`src/rtl/fifo_lane_dispatcher_pkg.sv`:
```
// Shared scheduler definitions: dispatcher state encoding, FIFO read latency
// and the lane-slice helper used by both the read- and write-side lane logic.
package fifo_lane_dispatcher_pkg;

  typedef enum logic [1:0] {
    StIdle  = 2'd0,
    StFetch = 2'd1,
    StOffer = 2'd2
  } disp_state_t;

  // The scheduler FIFO returns read data exactly one cycle after a pop.
  localparam int unsigned FIFO_RD_LAT = 1;

  // Bit offset of lane `lane` inside a flat bus of `width`-bit lane slices.
  function automatic int unsigned lane_lsb(input int unsigned lane, input int unsigned width);
    return lane * width;
  endfunction

endpackage

```
`src/rtl/fifo_lane_dispatcher_rr_lane_ptr.sv`:
```
// Modulo-N round-robin lane pointer; wraps N-1 -> 0 for any N >= 2.
module rr_lane_ptr #(
  parameter int unsigned N  = 4,
  parameter int unsigned LW = $clog2(N)
) (
  input  logic          clk,
  input  logic          rst,
  input  logic          advance,
  output logic [LW-1:0] ptr
);

  localparam logic [LW-1:0] LastLane = LW'(N - 1);

  logic [LW-1:0] ptr_q, ptr_d;

  always_comb begin
    ptr_d = ptr_q;
    if (advance) begin
      ptr_d = (ptr_q == LastLane) ? '0 : ptr_q + 1'b1;
    end
  end

  always_ff @(posedge clk) begin
    if (rst) begin
      ptr_q <= '0;
    end else begin
      ptr_q <= ptr_d;
    end
  end

  assign ptr = ptr_q;

endmodule

```
`src/rtl/fifo_lane_dispatcher.sv`:
```
// Pops words from the scheduler FIFO and hands them one at a time to N lanes
// in strict round-robin order over per-lane valid/ready handshakes.
module fifo_lane_dispatcher
  import fifo_lane_dispatcher_pkg::*;
#(
  parameter  int unsigned WIDTH = 8,
  parameter  int unsigned N     = 4,
  parameter  int unsigned CNT_W = 16,
  localparam int unsigned LW    = $clog2(N)
) (
  input  logic               clk,
  input  logic               rst,
  input  logic               fifo_empty,
  output logic               fifo_rd_en,
  input  logic [WIDTH-1:0]   fifo_data_out,
  output logic [WIDTH*N-1:0] DIN_flat,
  output logic [N-1:0]       lane_valid,
  input  logic [N-1:0]       lane_ready,
  output logic [LW-1:0]      rr_ptr,
  output logic [CNT_W-1:0]   sent_count,
  output logic               busy
);

  disp_state_t      state_q;
  logic [WIDTH-1:0] hold_q;
  logic [CNT_W-1:0] count_q;
  logic             xfer;

  // Only the lane under the pointer can complete; other ready bits are ignored.
  assign xfer = (state_q == StOffer) && lane_ready[rr_ptr];

  rr_lane_ptr #(
    .N  (N),
    .LW (LW)
  ) u_rr_lane_ptr (
    .clk     (clk),
    .rst     (rst),
    .advance (xfer),
    .ptr     (rr_ptr)
  );

  always_comb begin
    fifo_rd_en = 1'b0;
    if (!rst && !fifo_empty) begin
      unique case (state_q)
        StIdle:  fifo_rd_en = 1'b1;
        StOffer: fifo_rd_en = xfer;
        default: fifo_rd_en = 1'b0;
      endcase
    end
  end

  always_ff @(posedge clk) begin
    if (rst) begin
      state_q <= StIdle;
      hold_q  <= '0;
      count_q <= '0;
    end else begin
      unique case (state_q)
        StIdle: begin
          if (!fifo_empty) state_q <= StFetch;
        end
        StFetch: begin
          hold_q  <= fifo_data_out;
          state_q <= StOffer;
        end
        StOffer: begin
          if (xfer) begin
            count_q <= count_q + 1'b1;
            state_q <= fifo_empty ? StIdle : StFetch;
          end
        end
        default: state_q <= StIdle;
      endcase
    end
  end

  // Lane outputs depend only on registered state, so ready never loops back.
  always_comb begin
    lane_valid = '0;
    DIN_flat   = '0;
    for (int unsigned d = 0; d < N; d++) begin
      if (state_q == StOffer && rr_ptr == LW'(d)) begin
        lane_valid[d]                           = 1'b1;
        DIN_flat[lane_lsb(d, WIDTH) +: WIDTH]   = hold_q;
      end
    end
  end

  assign sent_count = count_q;
  assign busy       = (state_q != StIdle);

  a_no_pop_when_empty : assert property (@(posedge clk) !(fifo_rd_en && fifo_empty));
  a_valid_onehot0     : assert property (@(posedge clk) $onehot0(lane_valid));
  a_offer_held        : assert property (@(posedge clk) disable iff (rst)
      (state_q == StOffer && !xfer) |=> (state_q == StOffer && $stable(hold_q)
                                         && $stable(rr_ptr)));

endmodule

```
`config.mk`:
```
export PLATFORM = ihp-sg13g2
export DESIGN_NAME = fifo_lane_dispatcher
export DESIGN_NICKNAME = d
export VERILOG_FILES = /design/src/rtl/fifo_lane_dispatcher_pkg.sv /design/src/rtl/fifo_lane_dispatcher_rr_lane_ptr.sv /design/src/rtl/fifo_lane_dispatcher.sv
export SDC_FILE = /design/constraint.sdc
export NUM_CORES = 1
export LEC_CHECK = 0
export BUFFER_PORTS_ARGS = -buffer_cell sg13g2_buf_2
export CORE_MARGIN = 18
export CORE_UTILIZATION = 45
export CTS_BUF_LIST = sg13g2_buf_8
export CTS_CLUSTER_DIAMETER = 50
export CTS_CLUSTER_SIZE = 6
export DETAILED_ROUTE_END_ITERATION = 8
export GPL_TIMING_DRIVEN = 0
export PLACE_DENSITY = 0.76
export SYNTH_ARGS = -nofsm -noshare
export SYNTH_HDL_FRONTEND = slang
export SYNTH_SLANG_ARGS = --single-unit
```
`constraint.sdc`:
```
create_clock -name clk -period 1 [get_ports clk]
set_input_delay 0.15 -clock clk [delete_from_list [all_inputs] [get_ports clk]]
set_output_delay 0.15 -clock clk [all_outputs]
set_load 0.01 [all_outputs]
```
# After elaboration in Yosys (flattened, before gate mapping)
# Cells that the tools add are included.
[totals]
reg_bits = 28
out_inout_bits = 56
inputBits = 15
elab_cells = 44
[op_classes]
mux = 17
magnitude_cmp = 1
n_eq_ne = 7
n_addsub = 2
n_reduce_logical = 13
[ops]
columns = ["op", "count"]
rows = [
  ["$mux 8", 4],
  ["$add 16x1->16 const B", 1],
  ["$mux 1", 7],
  ["$eq 2x2->1 const B", 3],
  ["$logic_and 1x1->1", 6],
  ["$mux 2", 3],
  ["$pmux 2 s3", 1],
  ["$eq 2x1->1 const B", 2],
  ["$logic_not 2->1", 2],
  ["$ne 2x2->1 const B", 2],
  ["$reduce_and 2->1", 2],
  ["$lt 2x3->1 const B", 1],
  ["$add 2x1->2 const B", 1],
  ["$bmux 1 s2", 1],
  ["$logic_not 1->1", 2],
  ["$pmux 1 s2", 1],
  ["$reduce_bool 2->1", 1],
]

# Depth between registers and ports, before layout
# Gate-level depths: netlist (run 1).
[depth]
depth_word = 5
depth_mapped = 7

# Cells and area by module
# Synthesis (run 1) repeated with hierarchy kept, for this count alone.
[hier_totals]
hier_cells = 212
area_unflattened_um2 = 3389.3
[modules_own_cells]
columns = ["module", "cells_each", "instances", "area_per_inst_um2"]
rows = [
  ["fifo_lane_dispatcher", 203, 1, 3216.9],
  ["rr_lane_ptr", 9, 1, 172.4],
]

# Least setup slack after synthesis (run 1)
# No wires, ideal clock.
[synth_timing]
kind = "register to register"
start = "reg count_q[0] (netlist: sent_count[0])"
end = "reg count_q[12] (netlist: sent_count[12])"
slack_ns = -0.038
synth_period_minus_slack_ns = 1.038
arrival_ns = 0.916
setup_time_ns = 0.122
required_time_ns = 0.878
stages_incl_launch_ff = 6
path_cell_list = "dfrbpq_1 > and4_1 > buf_2 > nand4_1 > a21oi_2 > mux2_1"
[synth_between]
elab_chain_len = 1
[synth_rtl]
columns = ["element", "line_no", "rtl"]
rows = [
  ["start: declaration", "fifo_lane_dispatcher.sv:26", "logic [CNT_W-1:0] count_q;"],
  ["start signal: assignment", "fifo_lane_dispatcher.sv:69", "count_q <= count_q + 1'b1;"],
  ["$add 16x1->16", "fifo_lane_dispatcher.sv:69", ""],
]
# Every way passes these cells.
# A chain may end at the register's enable or synchronous reset.

# Worst setup path after layout (run 1)
[layout_timing]
start = "reg state_q[1]"
end = "out DIN_flat[10]"
[layout_between]
elab_chain_len = 3
[layout_rtl]
columns = ["element", "line_no", "rtl"]
rows = [
  ["start: declaration", "fifo_lane_dispatcher.sv:24", "disp_state_t state_q;"],
  ["start signal: assignment", "fifo_lane_dispatcher.sv:55", "state_q <= StIdle;"],
  ["start signal: assignment", "fifo_lane_dispatcher.sv:61", "if (!fifo_empty) state_q <= StFetch;"],
  ["start signal: assignment", "fifo_lane_dispatcher.sv:65", "state_q <= StOffer;"],
  ["$eq 2x2->1", "fifo_lane_dispatcher.sv:83", "if (state_q == StOffer && rr_ptr == LW'(d)) begin"],
  ["$logic_and 1x1->1", "fifo_lane_dispatcher.sv:83", ""],
  ["$mux 8", "fifo_lane_dispatcher.sv:83", ""],
  ["end: declaration", "fifo_lane_dispatcher.sv:16", "output logic [WIDTH*N-1:0] DIN_flat,"],
]
# Every way passes these cells.

==> flow_summary.toml, run 1 <==
[global_route]
grt_pass1_wl_mm = 12.90
overflow = 0
antenna_found_initial = 0
grt_max_degree = 9
grt_pass1_vias = 1884
grt_use_total_pct = 8.175

[die]
fp.dieW_um = 120.5
dieHeight_um = 120.5
fp.coreArea_mm2 = 0.006985
n_tap_cell = 0
dieArea_mm2 = 0.01452
start_util_pct = 46.00
num_io_pins = 71
num_rows = 22

[clock_network]
clk_latency_ps = 150
ctsHoldBuffers = 0
cts_sinks = 28
cts_buffers = 5
cts_root_buf = "buf_8"
cts_tree = "done"
clk_pin_slew_worst_paths_ps = 30
cts_max_level = 2
cts_buffer_depth = 2

[worst_setup_path]
startpoint = "state_q[1]"
r2r_slack_ps = -130
worst_setup_path_start_kind = "flop"
crit_type = "flop to primary output"
r2r_start = "state_q[1]"
cp_num_buf_inv = 3
worstRegToRegCells = 8
arrival_ps = 990
cp.required_ps = 850
slowest_delay_ps = 220
crit_end = "DIN_flat[10]"
reg2reg_to = "sent_count[15]"
cp_num_cells = 6
crit_family = "simple AND/OR/NAND/NOR gates"
worst_setup_path_end_kind = "primary output"
cp_cell_sequence = "nand3b_1 -> buf_2 -> nor2_2 -> buf_8 -> and2_1 -> buf_2"
timing.critical_path.mode_cell = "buf_2"
critPathMaxFanout = 8
slowest_stage = "dfrbpq_2"

[sta]
fin_setup_tns_ps = -5347
hold_viol_final = 0
slew_headroom_pct = 92.56
setup_viol = 54
finalWorstSetupSlack_ps = -141.8
worstMarginPinSlew_ps = 186.5
slew_viol_final = 0
period_share_pct = 114.2
min_period_ps = 1142
clock_skew_ps = 5.497
fmax_mhz = 875.8
rsz0062_at_grt = "true"
drv_fanout = 0

[synthesis]
synthSimpleGateAreaFrac_pct = 31.68
yosysUniqueCellTypes = 25
synthesis.area_mm2 = 0.003213
yosys_register_bits = 28
synthMuxAreaShare_pct = 10.78
yosysTopAreaCellShare_pct = 42.69
synth_top_flop_cell = "dfrbpq_1"
synth-xor-area-share_pct = 0.4517
avgSynthCellArea_um2 = 15.60
synth_comb_area_leader = "simple AND/OR/NAND/NOR gates"
ys_seq_area_share_pct = 42.69
synth_compound_gate_area_share_pct = 8.922
syn_inst = 206
synth.area.top_cells = "dfrbpq_1 (43%), mux2_1 (9.6%), and2_1 (9.3%), a21oi_1 (5.4%), nor2b_1 (4.8%)"
yosys_warnings = 1
netlist.top_cell.by_area = "dfrbpq_1"

[placed_design]
hpwl_mm = 6.034
place_congestion = 0.4713
post_dp_cell_area_mm2 = 0.004182
io_buffer_count = 69

[route]
firstDrtPassIters = 4
wl_per_cell_um = 24.89
drc = 0
routed_wl_mm = 8.687
vias = 1895
drt_iter0_drc = 113
via_per_inst = 5.430
ant_nets = 0

[pwr]
finalPower_uw = 2408
peakVddDrop_mv = 4.221
p_per_area_mw_per_mm2 = 486.2
leakagePower_uw = 0.1690

[finish]
multi_input_area_mm2 = 0.001756
fin_nets = 364
final_core_util_pct = 70.91
antenna_cells = 0
fill_cells = 322
seq_area_mm2 = 0.001386
final_common_cell = "buf_2"
final_cell_mix = "buf_2 (73), and2_1 (33), buf_1 (30), tiehi (28)"
drive_above_1_share_pct = 37.54
syn_to_final_growth_pct = 54.15
stdcell_area_mm2 = 0.004953

[hold_path]
min_path_cells = 2
worstHoldPathType = "input port to flop"
min-delay-start = "fifo_empty"

[outcome]
failed_checks = "setup timing"
outcome = "finished, violations left"

[run]
drv_cap = 0
## registers in the layout, indices dropped and copies added, names as in the netlist
signal,flops
state_q,2
u_rr_lane_ptr.ptr,2
sent_count,16
hold_q,8
## cells in the mapped netlist, types with 2 or more instances
library cell and instances:
nor2_1 21, buf_8 3, mux2_1 17, nand2b_1 3, nand4_1 6, a21oi_1 19, and2_1 33, nand3_1 6
and4_1 3, inv_1 3, dfrbpq_1 28, buf_1 6, nand2_1 21, nor4_1 2, nor2b_1 17, and3_1 2
a21oi_2 7, buf_4 2
## layout make-up
class	count	area share, %
repair buffers	110	25.68
inverters	3	0.3663
tie cells	28	4.103
clock buffers	5	2.381
multi-input cells	162	35.46
flip-flops and latches	28	27.99
plain buffers	11	3.810
clock inverters	2	0.2198
## kinds of logic after synthesis
family,count (synthesis)
compound gates,27
xor+xnor,1
buf+inv,15
flops,28
mux,18
other cells,1
simple gates,116
## worst reg2reg max path: cells and delay by family, from the launching register on
kind | cells | stage delay (ps)
buffers and inverters | 4 | 310
AND/OR/NAND/NOR | 2 | 250
flip-flops | 1 | 220
multiplexers | 1 | 170
AO/OA/AOI/OAI | 1 | 70
## metal layers
layer / part of all wire (%) / vias to the layer above / global-route usage, % / wire length (um)
Metal1: - / 979 / - / -
Metal2: 54 / 856 / 21.79 / 4665
Metal3: 42 / 60 / 11.89 / 3633
Metal4: 4.5 / 0 / 0.2649 / 389
Metal5: 0 / - / 0 / 0
## worst min-delay path by stage
stage / end / slack [ps]
2_1_floorplan: state_q[0] / 210
3_3_place_gp: state_q[0] / 290
3_5_place_dp: state_q[0] / 290
4_1_cts: state_q[0] / 140
5_1_grt: state_q[0] / 140
6_report: state_q[0] / 150
## report_power, final
part	total [uW]	switching (uW)	internal [uW]
clock	657	281	376
combinational	188	100	88.1
sequential	1560	15.6	1550
## per-stage QoR
stage	hold slack (ps)	cells	worst slack [ps]
2_1_floorplan	211.4	233	-0.9255
3_3_place_gp	289.8	302	-114.5
3_5_place_dp	292.2	316	-457.8
4_1_cts	136.6	345	-94.75
5_1_grt	142.2	349	-237.8
6_report	150.4	349	-141.8
## timing repair
action | in CTS | in global routing
endpoints found under the setup margin | 51 | 62
pin swaps | 19 | 11
resized for setup | 53 | 12
setup buffers | 24 | 4
Power figures use the tool's default switching activity.
==> run 2: changes to the inputs <==
--- a/config.mk
+++ b/config.mk
@@ -14,6 +14,7 @@
 export DETAILED_ROUTE_END_ITERATION = 8
 export GPL_TIMING_DRIVEN = 0
 export PLACE_DENSITY = 0.76
+export RECOVER_POWER = 25
 export SYNTH_ARGS = -nofsm -noshare
 export SYNTH_HDL_FRONTEND = slang
 export SYNTH_SLANG_ARGS = --single-unit
==> constraint.sdc (replaced) <==
create_clock -name clk -period 1 [get_ports clk]
set_input_delay 0.15 -clock clk [delete_from_list [all_inputs] [get_ports clk]]
set_output_delay 0.15 -clock clk [all_outputs]
set_load 0.02 [all_outputs]
==> flow_summary.toml, run 2 (synthesized netlist as in run 1, its figures left out) <==
[finish]
final_common_cell = "buf_2"
largest_reg_flops = 16
fin_nets = 364
antenna_cells = 0
final_core_util_pct = 74.49
final_cell_mix = "buf_2 (54), and2_1 (32), buf_8 (32), buf_1 (31), tiehi (28)"
syn_to_final_growth_pct = 61.94
drive_above_1_share_pct = 38.40

[worst_setup_path]
slowest_delay_ps = 200
worst_setup_path_end_kind = "flop"
timing.critical_path.mode_cell = "buf_16"
worst_setup_path_start_kind = "flop"
cp_num_buf_inv = 4
crit_type = "flop to flop"
arrival_ps = 1170
crit_family = "buffers and inverters"
slowest_stage = "dfrbpq_2"
cp.required_ps = 1030
critPathMaxFanout = 8
cp_cell_sequence = "mux2_1 -> nand3_1 -> buf_4 -> buf_16 -> buf_16 -> buf_16 -> a21oi_2 -> mux2_1"

[pwr]
p_per_area_mw_per_mm2 = 467.4
peakVddDrop_mv = 2.162
power_switching_uw = 415.7
combPwrFrac_pct = 8.2
power.internal_uw = 2016
swShare_pct = 17.09
seqPwrFrac_pct = 64.2
leakagePower_uw = 0.1641
power.share.clock_pct = 27.6

[route]
wl_per_cell_um = 25.48
drc = 0
route.metal4.wl_um = 127
ant_nets = 0
via_per_inst = 5.284
firstDrtPassIters = 4
wl_metal2_mm = 5.219
route.metal3.wl_mm = 3.547
vias = 1844
routed_wl_mm = 8.894
drt_iter0_drc = 143

[clock_network]
cts_tree = "done"
clk_latency_ps = 150
cts_root_buf = "buf_8"
cts_buffer_depth = 2
clk_pin_slew_worst_paths_ps = 30
ctsHoldBuffers = 0
cts_buffers = 5
cts_max_level = 2
cts_sinks = 28

[run]
drv_cap = 0

[die]
n_tap_cell = 0
fp.dieW_um = 120.5
num_rows = 22
dieHeight_um = 120.5
dieArea_mm2 = 0.01452
fp.coreArea_mm2 = 0.006985
start_util_pct = 46.00
num_io_pins = 71

[outcome]
outcome = "finished, violations left"
failed_checks = "setup timing"

[global_route]
grt_use_total_pct = 7.859
overflow = 0
grt_pass1_wl_mm = 12.51
grt_max_degree = 9
antenna_found_initial = 0
grt_pass1_vias = 1841

[sta]
setup_viol = 53
period_share_pct = 113.8
clock_skew_ps = 1.737
slew_headroom_pct = 85.30
whs_ps = 142.0
hold_viol_final = 0
min_period_ps = 1138
drv_fanout = 0
rsz0062_at_grt = "true"
worstMarginPinSlew_ps = 368.5
slew_viol_final = 0
finalWorstSetupSlack_ps = -137.8
fmax_mhz = 878.9

[placed_design]
io_buffer_count = 69
place_congestion = 0.4748
hpwl_mm = 5.910

[hold_path]
worstHoldPathType = "input port to flop"
## run 2: final timing paths
kind,start,end,slack (ps),cells past startpoint
worst max-delay path,u_rr_lane_ptr.ptr[1],sent_count[14],-140,8
worst min-delay path,fifo_empty,state_q[0],140,2
worst max register to register,u_rr_lane_ptr.ptr[1],sent_count[14],-140,8
worst min register to register,hold_q[0],hold_q[0],330,2
## run 2: metrics by stage
| stage | instances | TNS [ps] | instance area, um^2 | worst slack, ps | power (uW) |
|---|---|---|---|---|---|
| after global routing | 349 | -6951 | 5204 | -193.4 | 2514 |
| final | 349 | -4208 | 5204 | -137.8 | 2432 |
| after floorplan | 233 | -357.0 | 3456 | -31.96 | 1659 |
| after global placement | 302 | -2543 | 4082 | -111.5 | 1706 |
| after CTS | 343 | -2772 | 4815 | -112.9 | 2412 |
| after detailed placement | 316 | -8002 | 4184 | -470.4 | 1718 |
## run 2: worst register-to-register path, stage by stage, from the launching register on
cell	delay [ps]
dfrbpq_2	200
mux2_1	150
nand3_1	100
buf_4	110
buf_16	80
buf_16	70
buf_16	70
a21oi_2	70
mux2_1	170
## run 2: power groups by stage
stage	Sequential, uW	Clock [uW]	Combinational [uW]
detailed placement	1580	0	140
finish	1560	671	199
global placement	1580	0	130
CTS	1560	677	173
floorplan	1580	0	83.3
global route	1560	734	216
## run 2: routing by layer
metal,vias to the layer above,track usage (%),share of wire [%]
Metal5,-,0,0
Metal2,849,20.86,59
Metal1,975,-,-
Metal4,0,0,1.4
Metal3,20,11.69,40
## run 2: layout make-up
cell class              count  area (um^2)
fillers                   304         1782
multi-input cells         162         1764
repair buffers            110         1510
flip-flops and latches     28         1392
tie cells                  28        203.2
plain buffers              11        188.7
clock buffers               5        117.9
inverters                   3        18.14
clock inverters             2        10.89
## run 2: what timing repair did
item                       CTS  global route
pin swaps                   20            11
setup endpoints to repair   57            60
setup buffers               21             8
gates resized for setup     53            34
hold endpoints to repair     0             0
==> run 3: changes to the inputs <==
--- a/config.mk
+++ b/config.mk
@@ -5,15 +5,16 @@
 export SDC_FILE = /design/constraint.sdc
 export NUM_CORES = 1
 export LEC_CHECK = 0
+export ABC_AREA = 1
 export BUFFER_PORTS_ARGS = -buffer_cell sg13g2_buf_2
 export CORE_MARGIN = 18
-export CORE_UTILIZATION = 45
+export CORE_UTILIZATION = 30
 export CTS_BUF_LIST = sg13g2_buf_8
 export CTS_CLUSTER_DIAMETER = 50
 export CTS_CLUSTER_SIZE = 6
 export DETAILED_ROUTE_END_ITERATION = 8
 export GPL_TIMING_DRIVEN = 0
-export PLACE_DENSITY = 0.76
+export HOLD_SLACK_MARGIN = 0.15
 export RECOVER_POWER = 25
 export SYNTH_ARGS = -nofsm -noshare
 export SYNTH_HDL_FRONTEND = slang
==> flow_summary.toml, run 3 <==
[placed_design]
place_congestion = 0.5588
pre_cts_slack_ps = -629.5
hpwl_mm = 5.205
io_buffer_count = 69
post_dp_cell_area_mm2 = 0.003631

[sta]
fmax_mhz = 744.5
rsz0062_at_grt = "true"
worstMarginPinSlew_ps = 212.0
drv_fanout = 0
setup_viol = 52
finalWorstSetupSlack_ps = -343.2
period_share_pct = 134.3
clock_skew_ps = 2.359
slew_viol_final = 0
slew_headroom_pct = 91.54
min_period_ps = 1343
hold_viol_final = 0
whs_ps = 209.2

[route]
routed_wl_mm = 6.785
via_per_inst = 4.602
drc = 0
vias = 1551
wl_per_cell_um = 20.13
firstDrtPassIters = 4
ant_nets = 0
drt_iter0_drc = 70

[hold_path]
min_path_cells = 3
worstHoldPathType = "input port to flop"
hold_path_end = "hold_q[1]"
min-delay-start = "fifo_data_out[1]"

[worst_setup_path]
r2r_start = "sent_count[0]"
arrival_ps = 1370
worst_setup_path_end_kind = "flop"
startpoint = "sent_count[0]"
crit_type = "flop to flop"
r2r_slack_ps = -340
cp.required_ps = 1030
worstRegToRegCells = 9
reg2reg_to = "sent_count[15]"
worst_setup_path_start_kind = "flop"
critPathMaxFanout = 5

[outcome]
outcome = "finished, violations left"
failed_checks = "setup timing"

[global_route]
grt_use_total_pct = 5.259
overflow = 0
grt_max_degree = 9
grt_pass1_vias = 1586
antenna_found_initial = 0
grt_pass1_wl_mm = 10.14

[finish]
fin_nets = 351
final_cell_mix = "buf_2 (62), buf_1 (37), nor2_1 (33), tiehi (28), nor2_2 (26)"
final_common_cell = "buf_2"
final_core_util_pct = 50.11
syn_to_final_growth_pct = 58.89
drive_above_1_share_pct = 43.03
antenna_cells = 0
largest_reg_flops = 16
stdcell_area_mm2 = 0.004298
fill_cells = 523

[pwr]
finalPower_uw = 2409
p_per_area_mw_per_mm2 = 560.5
peakVddDrop_mv = 6.459
combPwrFrac_pct = 8.0
power.internal_uw = 2014
leakagePower_uw = 0.2901
power.share.clock_pct = 27.1
seqPwrFrac_pct = 64.9
power_switching_uw = 395.5
swShare_pct = 16.42

[clock_network]
clk_latency_ps = 140
cts_sinks = 28
cts_root_buf = "buf_8"
clk_pin_slew_worst_paths_ps = 30
cts_max_level = 2
cts_buffers = 5
cts_buffer_depth = 2
cts_tree = "done"

[die]
num_io_pins = 71
num_rows = 24
dieArea_mm2 = 0.01715
fp.dieW_um = 131.0
n_tap_cell = 0
fp.coreArea_mm2 = 0.008578
start_util_pct = 31.54
dieHeight_um = 131.0

[synthesis]
ys_seq_area_share_pct = 50.70
syn_inst = 196
yosysUniqueCellTypes = 19
synth.top_cells.by_count = "nor2_1 (56), dfrbpq_1 (28), inv_1 (27)"
yosys_register_bits = 28
synth_most_common_cell = "nor2_1"
avgSynthCellArea_um2 = 13.80
yosysTopAreaCellShare_pct = 50.70
synthesis.area_mm2 = 0.002705
yosys_warnings = 1
synth.area.top_cells = "dfrbpq_1 (51%), nor2_1 (15%), nor3_1 (6.0%), inv_1 (5.4%), nand2_1 (4.3%)"
synth_top_flop_cell = "dfrbpq_1"
netlist.top_cell.by_area = "dfrbpq_1"

[run]
drv_cap = 0
[run 3: through the flow]
stage          instances  TNS [ps]
3_5_place_dp         299     -5633
2_1_floorplan        223     -1403
6_report             337     -6809
3_3_place_gp         292     -2991
5_1_grt              337    -12080
4_1_cts              324     -4456
[run 3: layout make-up]
type                            count  area [um^2]  share of cell area (%)
Buffer                              4        29.03                  0.6754
Multi-Input combinational cell    133         1295                   30.14
Timing Repair Buffer              106         1054                   24.53
Clock inverter                      3        16.33                  0.3799
Clock buffer                        5        117.9                   2.744
Sequential cell                    28         1388                   32.29
Inverter                           30        194.1                   4.517
Tie cell                           28        203.2                   4.728
[run 3: worst max-delay path by stage]
| stage | slack, ps | cells past startpoint | end |
|---|---|---|---|
| floorplan | -330 | 9 | sent_count[15] |
| global placement | -500 | 10 | sent_count[15] |
| detailed placement | -630 | 11 | sent_count[15] |
| CTS | -330 | 11 | sent_count[15] |
| global route | -460 | 9 | sent_count[15] |
| finish | -340 | 9 | sent_count[15] |
[run 3: power groups by stage]
stage                     clock (uW)  combinational (uW)  sequential, uW
after floorplan                    0                84.3            1580
after global placement             0                 133            1580
after detailed placement           0                 143            1580
after CTS                        666                 164            1560
after global routing             701                 217            1560
final                            652                 194            1560
[run 3: worst max-delay path, stage by stage, from the launching register on]
cell	delay, ps
dfrbpq_2	200
nand2_2	70
nor3_2	100
nand2b_2	60
nor3_2	110
nand4_1	180
nor3_2	200
nand3_1	160
nand2b_2	50
nor2b_2	90
[run 3: cell families after synthesis]
group / synth area share, %
flops: 50.70
compound gates: 6.036
simple gates: 35.68
buf+inv: 7.311
other cells: 0.2683
[run 3: metal layers]
| layer | routed length, um | track usage (%) | share of wire [%] |
|---|---|---|---|
| Metal3 | 2997 | 8.502 | 44 |
| Metal5 | 0 | 0 | 0 |
| Metal4 | 61 | 0 | 0.90 |
| Metal2 | 3725 | 13.11 | 55 |
[run 3: what timing repair did]
| action | in CTS | in global routing |
|---|---|---|
| hold endpoints to repair | 1 | 0 |
| resized for setup | 27 | 34 |
| gates cloned | 0 | 0 |
| hold buffers | 1 | 0 |
| setup buffers | 18 | 30 |
| endpoints found under the setup margin | 54 | 62 |
| pin swaps | 12 | 16 |
